$ cat src/rtl/sll_iter_pkg.sv
// Shared types and helpers for the iterative left shifter.
package sll_iter_pkg;

  typedef enum logic [1:0] {
    IDLE  = 2'd0,
    SHIFT = 2'd1,
    DONE  = 2'd2
  } state_e;

  // Number of shift-amount bits (and stage iterations) for an N-bit operand.
  function automatic int calc_k(input int n);
    return $clog2(n);
  endfunction

endpackage

$ cat src/rtl/mux2.sv
// Generic two-input multiplexer.
module mux2 #(
  parameter int W = 16
) (
  input  logic [W-1:0] a_i,
  input  logic [W-1:0] b_i,
  input  logic         sel_i,
  output logic [W-1:0] y_o
);

  assign y_o = sel_i ? b_i : a_i;

endmodule

$ cat src/rtl/sll_stage.sv
// One iteration of the shifter: shift by 2^s when amount bit s is set.
module sll_stage #(
  parameter int N = 16,
  parameter int K = 4
) (
  input  logic [N-1:0] data_i,
  input  logic [K-1:0] amt_i,
  input  logic [K-1:0] s_i,
  output logic [N-1:0] data_o
);

  logic [N-1:0] shifted [K];
  logic [N-1:0] shift_sel;
  logic         amt_bit;

  for (genvar k = 0; k < K; k++) begin : g_const_shift
    assign shifted[k] = data_i << (1 << k);
  end

  // Explicit decode keeps index widths exact for any K.
  always_comb begin
    shift_sel = '0;
    amt_bit   = 1'b0;
    for (int k = 0; k < K; k++) begin
      if (s_i == K'(k)) begin
        shift_sel = shifted[k];
        amt_bit   = amt_i[k];
      end
    end
  end

  mux2 #(.W(N)) u_mux (
    .a_i  (data_i),
    .b_i  (shift_sel),
    .sel_i(amt_bit),
    .y_o  (data_o)
  );

endmodule

$ cat src/rtl/sll_iter.sv
// Iterative logical left shifter: one shift-amount bit resolved per clock,
// fixed latency of K+1 cycles from start to done.
module sll_iter
  import sll_iter_pkg::*;
#(
  parameter int N = 16
) (
  input  logic                  clk,
  input  logic                  rst_n,
  input  logic                  start,
  input  logic [$clog2(N)-1:0]  shift_amount,
  input  logic [N-1:0]          dataIn,
  output logic                  busy,
  output logic                  done,
  output logic [N-1:0]          dataOut
);

  localparam int K = calc_k(N);
  localparam logic [K-1:0] S_LAST = K'(K - 1);

  state_e       state_q, state_d;
  logic [K-1:0] s_q, s_d;
  logic [K-1:0] amt_q, amt_d;
  logic [N-1:0] work_q, work_d;
  logic [N-1:0] stage_out;

  sll_stage #(.N(N), .K(K)) u_stage (
    .data_i(work_q),
    .amt_i (amt_q),
    .s_i   (s_q),
    .data_o(stage_out)
  );

  always_comb begin
    state_d = state_q;
    s_d     = s_q;
    amt_d   = amt_q;
    work_d  = work_q;
    case (state_q)
      IDLE, DONE: begin
        if (start) begin
          work_d  = dataIn;
          amt_d   = shift_amount;
          s_d     = '0;
          state_d = SHIFT;
        end else begin
          state_d = IDLE;
        end
      end
      SHIFT: begin
        work_d = stage_out;
        if (s_q == S_LAST) begin
          state_d = DONE;
        end else begin
          s_d = s_q + K'(1);
        end
      end
      default: state_d = IDLE;
    endcase
  end

  always_ff @(posedge clk or negedge rst_n) begin
    if (!rst_n) begin
      state_q <= IDLE;
      s_q     <= '0;
      amt_q   <= '0;
      work_q  <= '0;
    end else begin
      state_q <= state_d;
      s_q     <= s_d;
      amt_q   <= amt_d;
      work_q  <= work_d;
    end
  end

  // Outputs decode straight from flops; no input-to-output paths.
  assign busy    = (state_q == SHIFT);
  assign done    = (state_q == DONE);
  assign dataOut = work_q;

endmodule

$ cat config.mk
export PLATFORM = asap7
export DESIGN_NAME = sll_iter
export DESIGN_NICKNAME = d
export VERILOG_FILES = /design/src/rtl/sll_iter_pkg.sv /design/src/rtl/mux2.sv /design/src/rtl/sll_stage.sv /design/src/rtl/sll_iter.sv
export SDC_FILE = /design/constraint.sdc
export NUM_CORES = 1
export LEC_CHECK = 0
export BUFFER_PORTS_ARGS = -buffer_cell BUFx2_ASAP7_75t_R
export CAP_MARGIN = 15
export CORE_MARGIN = 1.2
export CORE_UTILIZATION = 35
export CORNER = BC
export CTS_CLUSTER_SIZE = 12
export DETAILED_ROUTE_END_ITERATION = 12
export PLACE_DENSITY = 0.56
export SYNTH_ARGS = -nofsm -noshare
export SYNTH_HDL_FRONTEND = slang
export SYNTH_SLANG_ARGS = --single-unit
$ cat constraint.sdc
# times in ps, capacitances in fF
create_clock -name clk -period 310 [get_ports clk]
set_input_delay 62 -clock clk [delete_from_list [all_inputs] [get_ports clk]]
set_output_delay 62 -clock clk [all_outputs]
set_load 0.5 [all_outputs]
==> results of run 1 <==
[state kept, by name, summed over array words and instances (netlist names)]
| name | flops |
|---|---|
| state_q | 2 |
| amt_q | 4 |
| s_q | 4 |
| dataOut | 16 |
[cells by family (layout without fill, tap and decap cells)]
logic type,after synthesis,count (layout),share of synthesized area (%)
other,1,26,0.172
AOI/OAI and AO/OA,80,80,34.1
and+or+nand+nor,51,51,18.5
DFF,26,26,38.8
buffers and inverters,36,74,8.49
[per-stage QoR]
stage | instances | setup WS, ps | utilization [%] | cell area, um^2 | hold WS [ps]
floorplan | 219 | 104 | - | 26.5 | 45.1
global placement | 316 | 73.1 | 43.2 | 30.7 | 48.9
detailed placement | 316 | 69.8 | 43.2 | 30.7 | 48.6
CTS | 319 | 31.9 | 43.5 | 30.9 | 34.0
global route | 319 | 18.5 | 43.5 | 30.9 | 33.2
finish | 319 | 36.0 | 43.5 | 30.9 | 32.9
[how the worst max path moves through the flow]
stage / from / end / slack [ps] / cells after the start
2_1_floorplan: state_q[0] / dataOut[12] / 104 / 7
3_3_place_gp: s_q[0] / dataOut[3] / 73 / 5
3_5_place_dp: s_q[0] / dataOut[13] / 70 / 5
4_1_cts: state_q[0] / busy / 32 / 4
5_1_grt: state_q[0] / busy / 18 / 4
6_report: state_q[0] / busy / 36 / 4
[cell usage after synthesis]
master | instances | area [um^2]
INVx1 | 26 | 1.14
AND3x2 | 1 | 0.102
OR3x1 | 2 | 0.175
AOI22x1 | 1 | 0.146
BUFx2 | 6 | 0.437
NOR2x2 | 1 | 0.146
AO32x1 | 1 | 0.117
AND5x1 | 1 | 0.117
OA21x2 | 14 | 1.43
AO21x1 | 43 | 3.76
OA222x2 | 4 | 0.700
BUFx6f | 1 | 0.146
OAI21x1 | 7 | 0.816
AND2x2 | 12 | 1.05
TIEHIx1 | 1 | 0.0437
NAND2x1 | 7 | 0.612
BUFx12f | 1 | 0.262
NAND2x2 | 1 | 0.146
AND3x1 | 9 | 0.787
BUFx3 | 2 | 0.175
AO222x2 | 8 | 1.40
AND4x1 | 3 | 0.306
OR5x1 | 1 | 0.117
NOR2x1 | 12 | 1.05
DFFASRHQNx1 | 26 | 9.86
OR4x1 | 1 | 0.102
AO221x1 | 2 | 0.292
[cell type report]
cell class | count | share of cell area, %
Multi-Input combinational cell | 131 | 43.3
Tie cell | 26 | 3.68
Sequential cell | 26 | 31.9
Clock buffer | 3 | 0.708
Tap cell | 62 | 5.85
Timing Repair Buffer | 45 | 10.9
Inverter | 26 | 3.68
[layer usage]
layer	track usage, %	wire length (um)	up-vias
M7	0	0	-
M6	0	0	0
M5	1.99	24	0
M4	1.75	49	24
M3	12.5	293	131
M2	13.8	232	1121
M1	-	-	794
==> metrics.md, run 1 <==
| Metric | Value |
|---|---|
| Total track usage | `6.16%` |
| Setup violators final | `0` |
| Die H | `10.9 um` |
| Hpwl dp | `454 um` |
| Flop and latch count out of synthesis | `26` |
| Setup Skew | `3.17 ps` |
| Max_cap viols | `0` |
| TritonCTS clock tree | `done` |
| First-pass GRT wire length | `949 um` |
| Worst path top cell family by delay | `buffers and inverters` |
| Register Area | `9.86 um^2` |
| Hold buffer count at CTS | `0` |
| Setup TNS | `0 ps` |
| Largest stage delay, worst path | `61 ps` |
| Crit path arrival time | `212 ps` |
| Vias/cell | `6.49` |
| CTS Buf Count | `3` |
| Layout Nets | `282` |
| Pin count of the biggest net entering global routing | `27` |
| Routed len/inst | `1.88 um` |
| Antenna diode count | `0` |
| CP cell instances | `INVx1 > NAND2x1 > INVx1 > BUFx2` |
| Area growth from synthesis to layout | `21.4%` |
| H-tree levels | `1` |
| Syn Std Cell Area | `25.4 um^2` |
| Synth Instances | `194` |
| Initial DRC count | `44` |
| Slew Limit Fails | `0` |
| Fin crit share | `88.4%` |
| Skew-Pair Late Insertion Delay | `37 ps` |
| Crit path required time | `248 ps` |
| Worst r2r src | `s_q[0]` |
| Multi-input gate area | `13.4 um^2` |
| Initial Utilization | `35.8%` |
| Reg2Reg Capture Point | `dataOut[14]` |
| Core footprint | `71.0 um^2` |
| Longest Clk Path Bufs | `2` |
| Row count | `31` |
| Run status | `complete, no violations` |
| Most frequent cells in the layout | `AO21x1, BUFx2, INVx1, DFFASRHQNx1, TIEHIx1` |
| WL final | `600 um` |
| Vias | `2070` |
| Buffers added on ports | `40` |
| Setup bufs post-CTS | `0` |
| Gp weighted congestion | `0.527` |
| Root Buffer | `BUFx2` |
| Maximum fanout along the worst path | `11` |
| Die X-Extent | `10.9 um` |
| DRC | `0` |
| HP Class | `in -> async` |
| Share of post-route cells with drive strength above 1 | `34.6%` |
| Min Tclk post-route | `274 ps` |
| Routed Antenna Nets | `0` |
| Fill count | `438` |
| Avg Cell Area, Syn | `0.131 um^2` |
| Worst R2R Setup Slack | `64 ps` |
| Vias in the first global route | `1937` |
| Cell mode on critical path | `INVx1` |
| CTS sink count | `26` |
| Critical path buffer and inverter count | `3` |
| CP Launch Type | `register` |
| Final Hold Fails | `0` |
| Yosys cell types | `27` |
| Reg2Reg Depth | `5` |
| Sequential area share after synthesis | `38.8%` |
| CTS clock-pin slew for the worst setup and hold paths | `31 ps` |
| CTS resizes | `0` |
| Router iterations before antenna repair | `4` |
| I/O pins | `41` |
| Gr ovfl total | `0` |
| Crit path kind | `reg -> out` |
| RSZ-0062 raised after global routing | `false` |
| Worst-Margin Slew | `85.1 ps` |
| Yosys warning count | `1` |
| Endpoint class of the critical path | `output port` |
| Max stage delay cell, worst path | `DFFASRHQNx1` |
| Die ar. | `119 um^2` |
| Slew HR | `73.4%` |
| Fmax | `3650 MHz` |
Power of run 1 is not shown: default switching activity piles up to over one toggle a cycle in this logic, so the estimate is an artifact.
==> run 2: changes to the inputs <==
- CORE_ASPECT_RATIO: default -> 0.6
- MAX_ROUTING_LAYER: default -> M5
==> run 2 against run 1 <==
Cell count shrank 5.0%. Worst setup slack better by 28 ps. Via count is 1.4% lower. Die area increased by 1.1%. Critical endpoint is now dataOut[9]. Hold slack worse by 3.1 ps. Non-clock buffer count did not move.
==> metrics.md, run 2 (same netlist as run 1, synthesis figures left out) <==
| Metric | Value |
|---|---|
| Total track usage | `7.87% (was 6.16%)` |
| Routed len/inst | `1.95 um (was 1.88 um)` |
| CTS clock-pin slew for the worst setup and hold paths | `20 ps (was 31 ps)` |
| CTS sink count | `26 (unchanged)` |
| Max_cap viols | `0 (unchanged)` |
| Worst-Margin Slew | `100 ps (was 85.1 ps)` |
| Total power | `1.15 mW` |
| Fin crit share | `79.4% (was 88.4%)` |
| Pin count of the biggest net entering global routing | `27 (unchanged)` |
| Hpwl dp | `455 um (was 454 um)` |
| Buffers added on ports | `40 (unchanged)` |
| Min Tclk post-route | `246 ps (was 274 ps)` |
| DR WL M4 | `45 um (was 49 um)` |
| Slew HR | `68.7% (was 73.4%)` |
| Crit path required time | `339 ps (was 248 ps)` |
| Root Buffer | `BUFx4 (was BUFx2)` |
| Run status | `complete, no violations (unchanged)` |
| Final Hold Fails | `0 (unchanged)` |
| Fmax | `4060 MHz (was 3650 MHz)` |
| Setup Skew | `2.47 ps (was 3.17 ps)` |
| Most common cell after layout, fill and taps aside | `AO21x1` |
| Max stage delay cell, worst path | `DFFASRHQNx1 (unchanged)` |
| Slew Limit Fails | `0 (unchanged)` |
| Crit path kind | `reg -> reg (was reg -> out)` |
| Vias/cell | `6.74 (was 6.49)` |
| Core footprint | `67.7 um^2 (was 71.0 um^2)` |
| Hold buffer count at CTS | `0 (unchanged)` |
| Routed length on M2 | `286 um (was 232 um)` |
| Endpoint class of the critical path | `register (was output port)` |
| Largest stage delay, worst path | `59 ps (was 61 ps)` |
| I/O pins | `41 (unchanged)` |
| Initial DRC count | `45 (was 44)` |
| Setup bufs post-CTS | `0 (unchanged)` |
| Initial Utilization | `37.5% (was 35.8%)` |
| Crit path arrival time | `275 ps (was 212 ps)` |
| Die ar. | `121 um^2 (was 119 um^2)` |
| Post-route setup slack | `63.9 ps (was 36.0 ps)` |
| VDD IR max | `13.2 mV` |
| TritonCTS clock tree | `done (unchanged)` |
| First-pass GRT wire length | `933 um (was 949 um)` |
| Die X-Extent | `13.4 um (was 10.9 um)` |
| Setup violators final | `0 (unchanged)` |
| Finished Core Util | `45.0% (was 43.5%)` |
| Row count | `23 (was 31)` |
| Fill count | `399 (was 438)` |
| Longest Clk Path Bufs | `2 (unchanged)` |
| Setup TNS | `0 ps (unchanged)` |
| Router iterations before antenna repair | `3 (was 4)` |
| Routed Antenna Nets | `0 (unchanged)` |
| M3 routed WL | `242 um (was 293 um)` |
| DRC | `0 (unchanged)` |
| Critical path buffer and inverter count | `1 (was 3)` |
| Gr ovfl total | `0 (unchanged)` |
| Pre-CTS setup slack | `64.6 ps (was 69.8 ps)` |
| WL final | `590 um (was 600 um)` |
| HP Class | `in -> async (unchanged)` |
| Pwr Density | `37700 nW/um^2` |
| Skew-Pair Late Insertion Delay | `41 ps (was 37 ps)` |
| CTS Buf Count | `3 (unchanged)` |
| H-tree levels | `1 (unchanged)` |
| Max reg flops | `16 (unchanged)` |
| Most frequent cells in the layout | `AO21x1, BUFx2, INVx1, DFFASRHQNx1, TIEHIx1 (unchanged)` |
| Layout Nets | `282 (unchanged)` |
| Vias | `2042 (was 2070)` |
| Top Layer Used | `M5 (unchanged)` |
| Share of post-route cells with drive strength above 1 | `34.6% (unchanged)` |
| CTS resizes | `0 (unchanged)` |
| Maximum fanout along the worst path | `17 (was 11)` |
| Die H | `9.00 um (was 10.9 um)` |
| RSZ-0062 raised after global routing | `false (unchanged)` |
| Worst path top cell family by delay | `simple AND/OR/NAND/NOR gates (was buffers and inverters)` |
| Vias in the first global route | `1852 (was 1937)` |
| CP Launch Type | `register (unchanged)` |
| CP cell instances | `INVx1 > NAND2x1 > AOI22x1 > NAND2x2 > OA21x2 (was INVx1 > NAND2x1 > INVx1 > BUFx2)` |
| Area growth from synthesis to layout | `20.0% (was 21.4%)` |
| Antenna diode count | `0 (unchanged)` |
| Leak pwr | `14.0 nW` |
| Gp weighted congestion | `0.624 (was 0.527)` |
[run 2: power breakdown]
part	internal [mW]	switching [mW]
registers	0.223	0.0559
logic	0.408	0.402
clock network	0.0236	0.0373
total	0.655	0.495
[run 2: stage by stage]
stage / hold slack, ps / area (um^2) / std cells
after floorplan: 45.1 / 26.5 / 219
after global placement: 49.7 / 30.2 / 300
after detailed placement: 49.4 / 30.2 / 300
after CTS: 33.0 / 30.5 / 303
after global routing: 33.1 / 30.5 / 303
final: 29.8 / 30.5 / 303
[run 2: layout make-up]
type | instances | area [um^2] | share of cell area [%]
flip-flops and latches | 26 | 9.86 | 32.3
multi-input cells | 131 | 13.4 | 43.8
tie cells | 26 | 1.14 | 3.73
inverters | 26 | 1.14 | 3.73
well taps | 46 | 1.34 | 4.40
repair buffers | 45 | 3.35 | 11.0
clock buffers | 3 | 0.306 | 1.00
[run 2: per-layer routing]
metal | up-vias | GRT usage [%]
M1 | 794 | -
M2 | 1116 | 16.5
M3 | 111 | 10.2
M4 | 21 | 1.80
M5 | 0 | 1.03
M6 | 0 | -
M7 | - | -
[run 2: final timing paths]
path / start / to / cells past startpoint / slack, ps
worst max-delay path: state_q[0] / dataOut[9] / 5 / 64
worst min-delay path: rst_n / s_q[1] / 1 / 30
worst max register to register: state_q[0] / dataOut[9] / 5 / 64
worst min register to register: amt_q[2] / amt_q[2] / 2 / 50
max in group asynchronous: rst_n / dataOut[14] / 1 / 259
min in group clk: shift_amount[3] / amt_q[3] / 2 / 33
Note: power is estimated with default switching activity, not from simulation.
==> run 3: changes to the inputs <==
- clock period: 310 -> 235 ps (I/O delays scaled with it)
==> run 3 against run 2 <==
Non-clock buffer count rose by 7. Worst setup slack lost 46 ps. Sequential cell count did not move. Critical endpoint is now dataOut[8]. Largest cell class unchanged. Die area unchanged. Critical path depth stayed put.
==> metrics.md, run 3 (same netlist as run 1, synthesis figures left out) <==
| Metric | Value |
|---|---|
| Run status | `complete, no violations (unchanged)` |
| Total track usage | `8.07% (was 7.87%)` |
| Skew-Pair Late Insertion Delay | `41 ps (about the same)` |
| Setup Skew | `2.71 ps (was 2.47 ps)` |
| Layout Nets | `289 (was 282)` |
| CTS Buf Count | `3 (unchanged)` |
| Setup violators final | `0 (unchanged)` |
| Most frequent cells in the layout | `AO21x1, BUFx2, INVx1, DFFASRHQNx1, TIEHIx1 (unchanged)` |
| Antenna diode count | `0 (unchanged)` |
| Gp weighted congestion | `0.604 (was 0.624)` |
| Largest stage delay, worst path | `61 ps (was 59 ps)` |
| CTS sink count | `26 (unchanged)` |
| Share of post-route cells with drive strength above 1 | `37.0% (was 34.6%)` |
| Max stage delay cell, worst path | `DFFASRHQNx1 (unchanged)` |
| Die X-Extent | `13.4 um (unchanged)` |
| First-pass GRT wire length | `955 um (was 933 um)` |
| Vias/cell | `6.72 (was 6.74)` |
| HP Class | `in -> async (unchanged)` |
| Fmax | `4600 MHz (was 4060 MHz)` |
| Initial Utilization | `37.5% (unchanged)` |
| H-tree levels | `1 (unchanged)` |
| Gr ovfl total | `0 (unchanged)` |
| Routed Antenna Nets | `0 (unchanged)` |
| Hpwl dp | `476 um (was 455 um)` |
| RSZ-0062 raised after global routing | `false (unchanged)` |
| Router iterations before antenna repair | `4 (was 3)` |
| Worst-Margin Slew | `85.3 ps (was 100 ps)` |
| Final Hold Fails | `0 (unchanged)` |
| Max_cap viols | `0 (unchanged)` |
| CP cell instances | `INVx1 > AND3x1 > OR5x1 > NAND2x2 > OA21x2 (was INVx1 > NAND2x1 > AOI22x1 > NAND2x2 > OA21x2)` |
| Core footprint | `67.7 um^2 (unchanged)` |
| Maximum fanout along the worst path | `16 (was 17)` |
| Longest Clk Path Bufs | `2 (unchanged)` |
| Endpoint class of the critical path | `register (unchanged)` |
| Min Tclk post-route | `217 ps (was 246 ps)` |
| Pin count of the biggest net entering global routing | `27 (unchanged)` |
| Max reg flops | `16 (unchanged)` |
| Crit path required time | `264 ps (was 339 ps)` |
| Root Buffer | `BUFx4 (unchanged)` |
| Row count | `23 (unchanged)` |
| Slew Limit Fails | `0 (unchanged)` |
| Fill count | `378 (was 399)` |
| Slew HR | `73.3% (was 68.7%)` |
| Most common cell after layout, fill and taps aside | `AO21x1 (unchanged)` |
| Fin crit share | `92.5% (was 79.4%)` |
| Area growth from synthesis to layout | `23.3% (was 20.0%)` |
| Crit path arrival time | `246 ps (was 275 ps)` |
| Worst path top cell family by delay | `simple AND/OR/NAND/NOR gates (unchanged)` |
| Die ar. | `121 um^2 (unchanged)` |
| Vias | `2089 (was 2042)` |
| Initial DRC count | `88 (was 45)` |
| CP Launch Type | `register (unchanged)` |
| Buffers added on ports | `40 (unchanged)` |
| Critical path buffer and inverter count | `1 (unchanged)` |
| Crit path kind | `reg -> reg (unchanged)` |
| Register Area | `9.86 um^2 (unchanged)` |
| CTS clock-pin slew for the worst setup and hold paths | `21 ps (was 20 ps)` |
| DRC | `0 (unchanged)` |
| WL final | `602 um (was 590 um)` |
| I/O pins | `41 (unchanged)` |
| Vias in the first global route | `1855 (was 1852)` |
| Multi-input gate area | `13.4 um^2 (about the same)` |
| Setup TNS | `0 ps (unchanged)` |
| Die H | `9.00 um (unchanged)` |
| Routed len/inst | `1.94 um (was 1.95 um)` |
| TritonCTS clock tree | `done (unchanged)` |
==> run 3: worst paths after layout <==
check	end	cells after the start	from	slack [ps]
setup / recovery	dataOut[8]	5	s_q[0]	18
hold reg to reg	amt_q[1]	2	amt_q[1]	50
max in group asynchronous	amt_q[0]	1	rst_n	202
setup reg to reg	dataOut[8]	5	s_q[0]	18
hold / removal	s_q[3]	1	rst_n	16
min in group clk	amt_q[3]	2	shift_amount[3]	18
==> run 3: cell type report <==
| class | instances | area share (%) |
|---|---|---|
| Inverter | 26 | 3.63 |
| Multi-Input combinational cell | 131 | 42.8 |
| Clock buffer | 4 | 1.53 |
| Tie cell | 26 | 3.63 |
| Tap cell | 46 | 4.28 |
| Sequential cell | 26 | 31.4 |
| Timing Repair Buffer | 52 | 12.7 |
==> run 3: what timing repair did <==
action,4_1_cts,5_1_grt
setup buffers,0,2
hold buffers,0,0
endpoints found under the hold margin,0,0
pin swaps,0,1
setup endpoints to repair,1,1
resized for setup,1,0
==> run 3: layer usage <==
metal / global-route usage (%) / vias up / routed length [um]
M1: - / 809 / -
M2: 16.7 / 1113 / 288
M3: 10.5 / 144 / 242
M4: 1.74 / 23 / 51
M5: 1.32 / 0 / 19
M6: - / 0 / 0
M7: - / - / 0
==> run 3: through the flow <==
stage | worst slack, ps | instance area (um^2) | instances | util [%] | hold WS, ps
after global placement | 22.7 | 30.6 | 305 | 45.2 | 48.5
final | 17.7 | 31.3 | 311 | 46.3 | 16.4
after detailed placement | 20.5 | 30.6 | 305 | 45.2 | 49.6
after global routing | 12.1 | 31.3 | 311 | 46.3 | 16.7
after floorplan | 29.1 | 26.5 | 219 | - | 30.1
after CTS | 4.05 | 31.2 | 309 | 46.0 | 17.4
Power of run 3 is left out for the same reason.
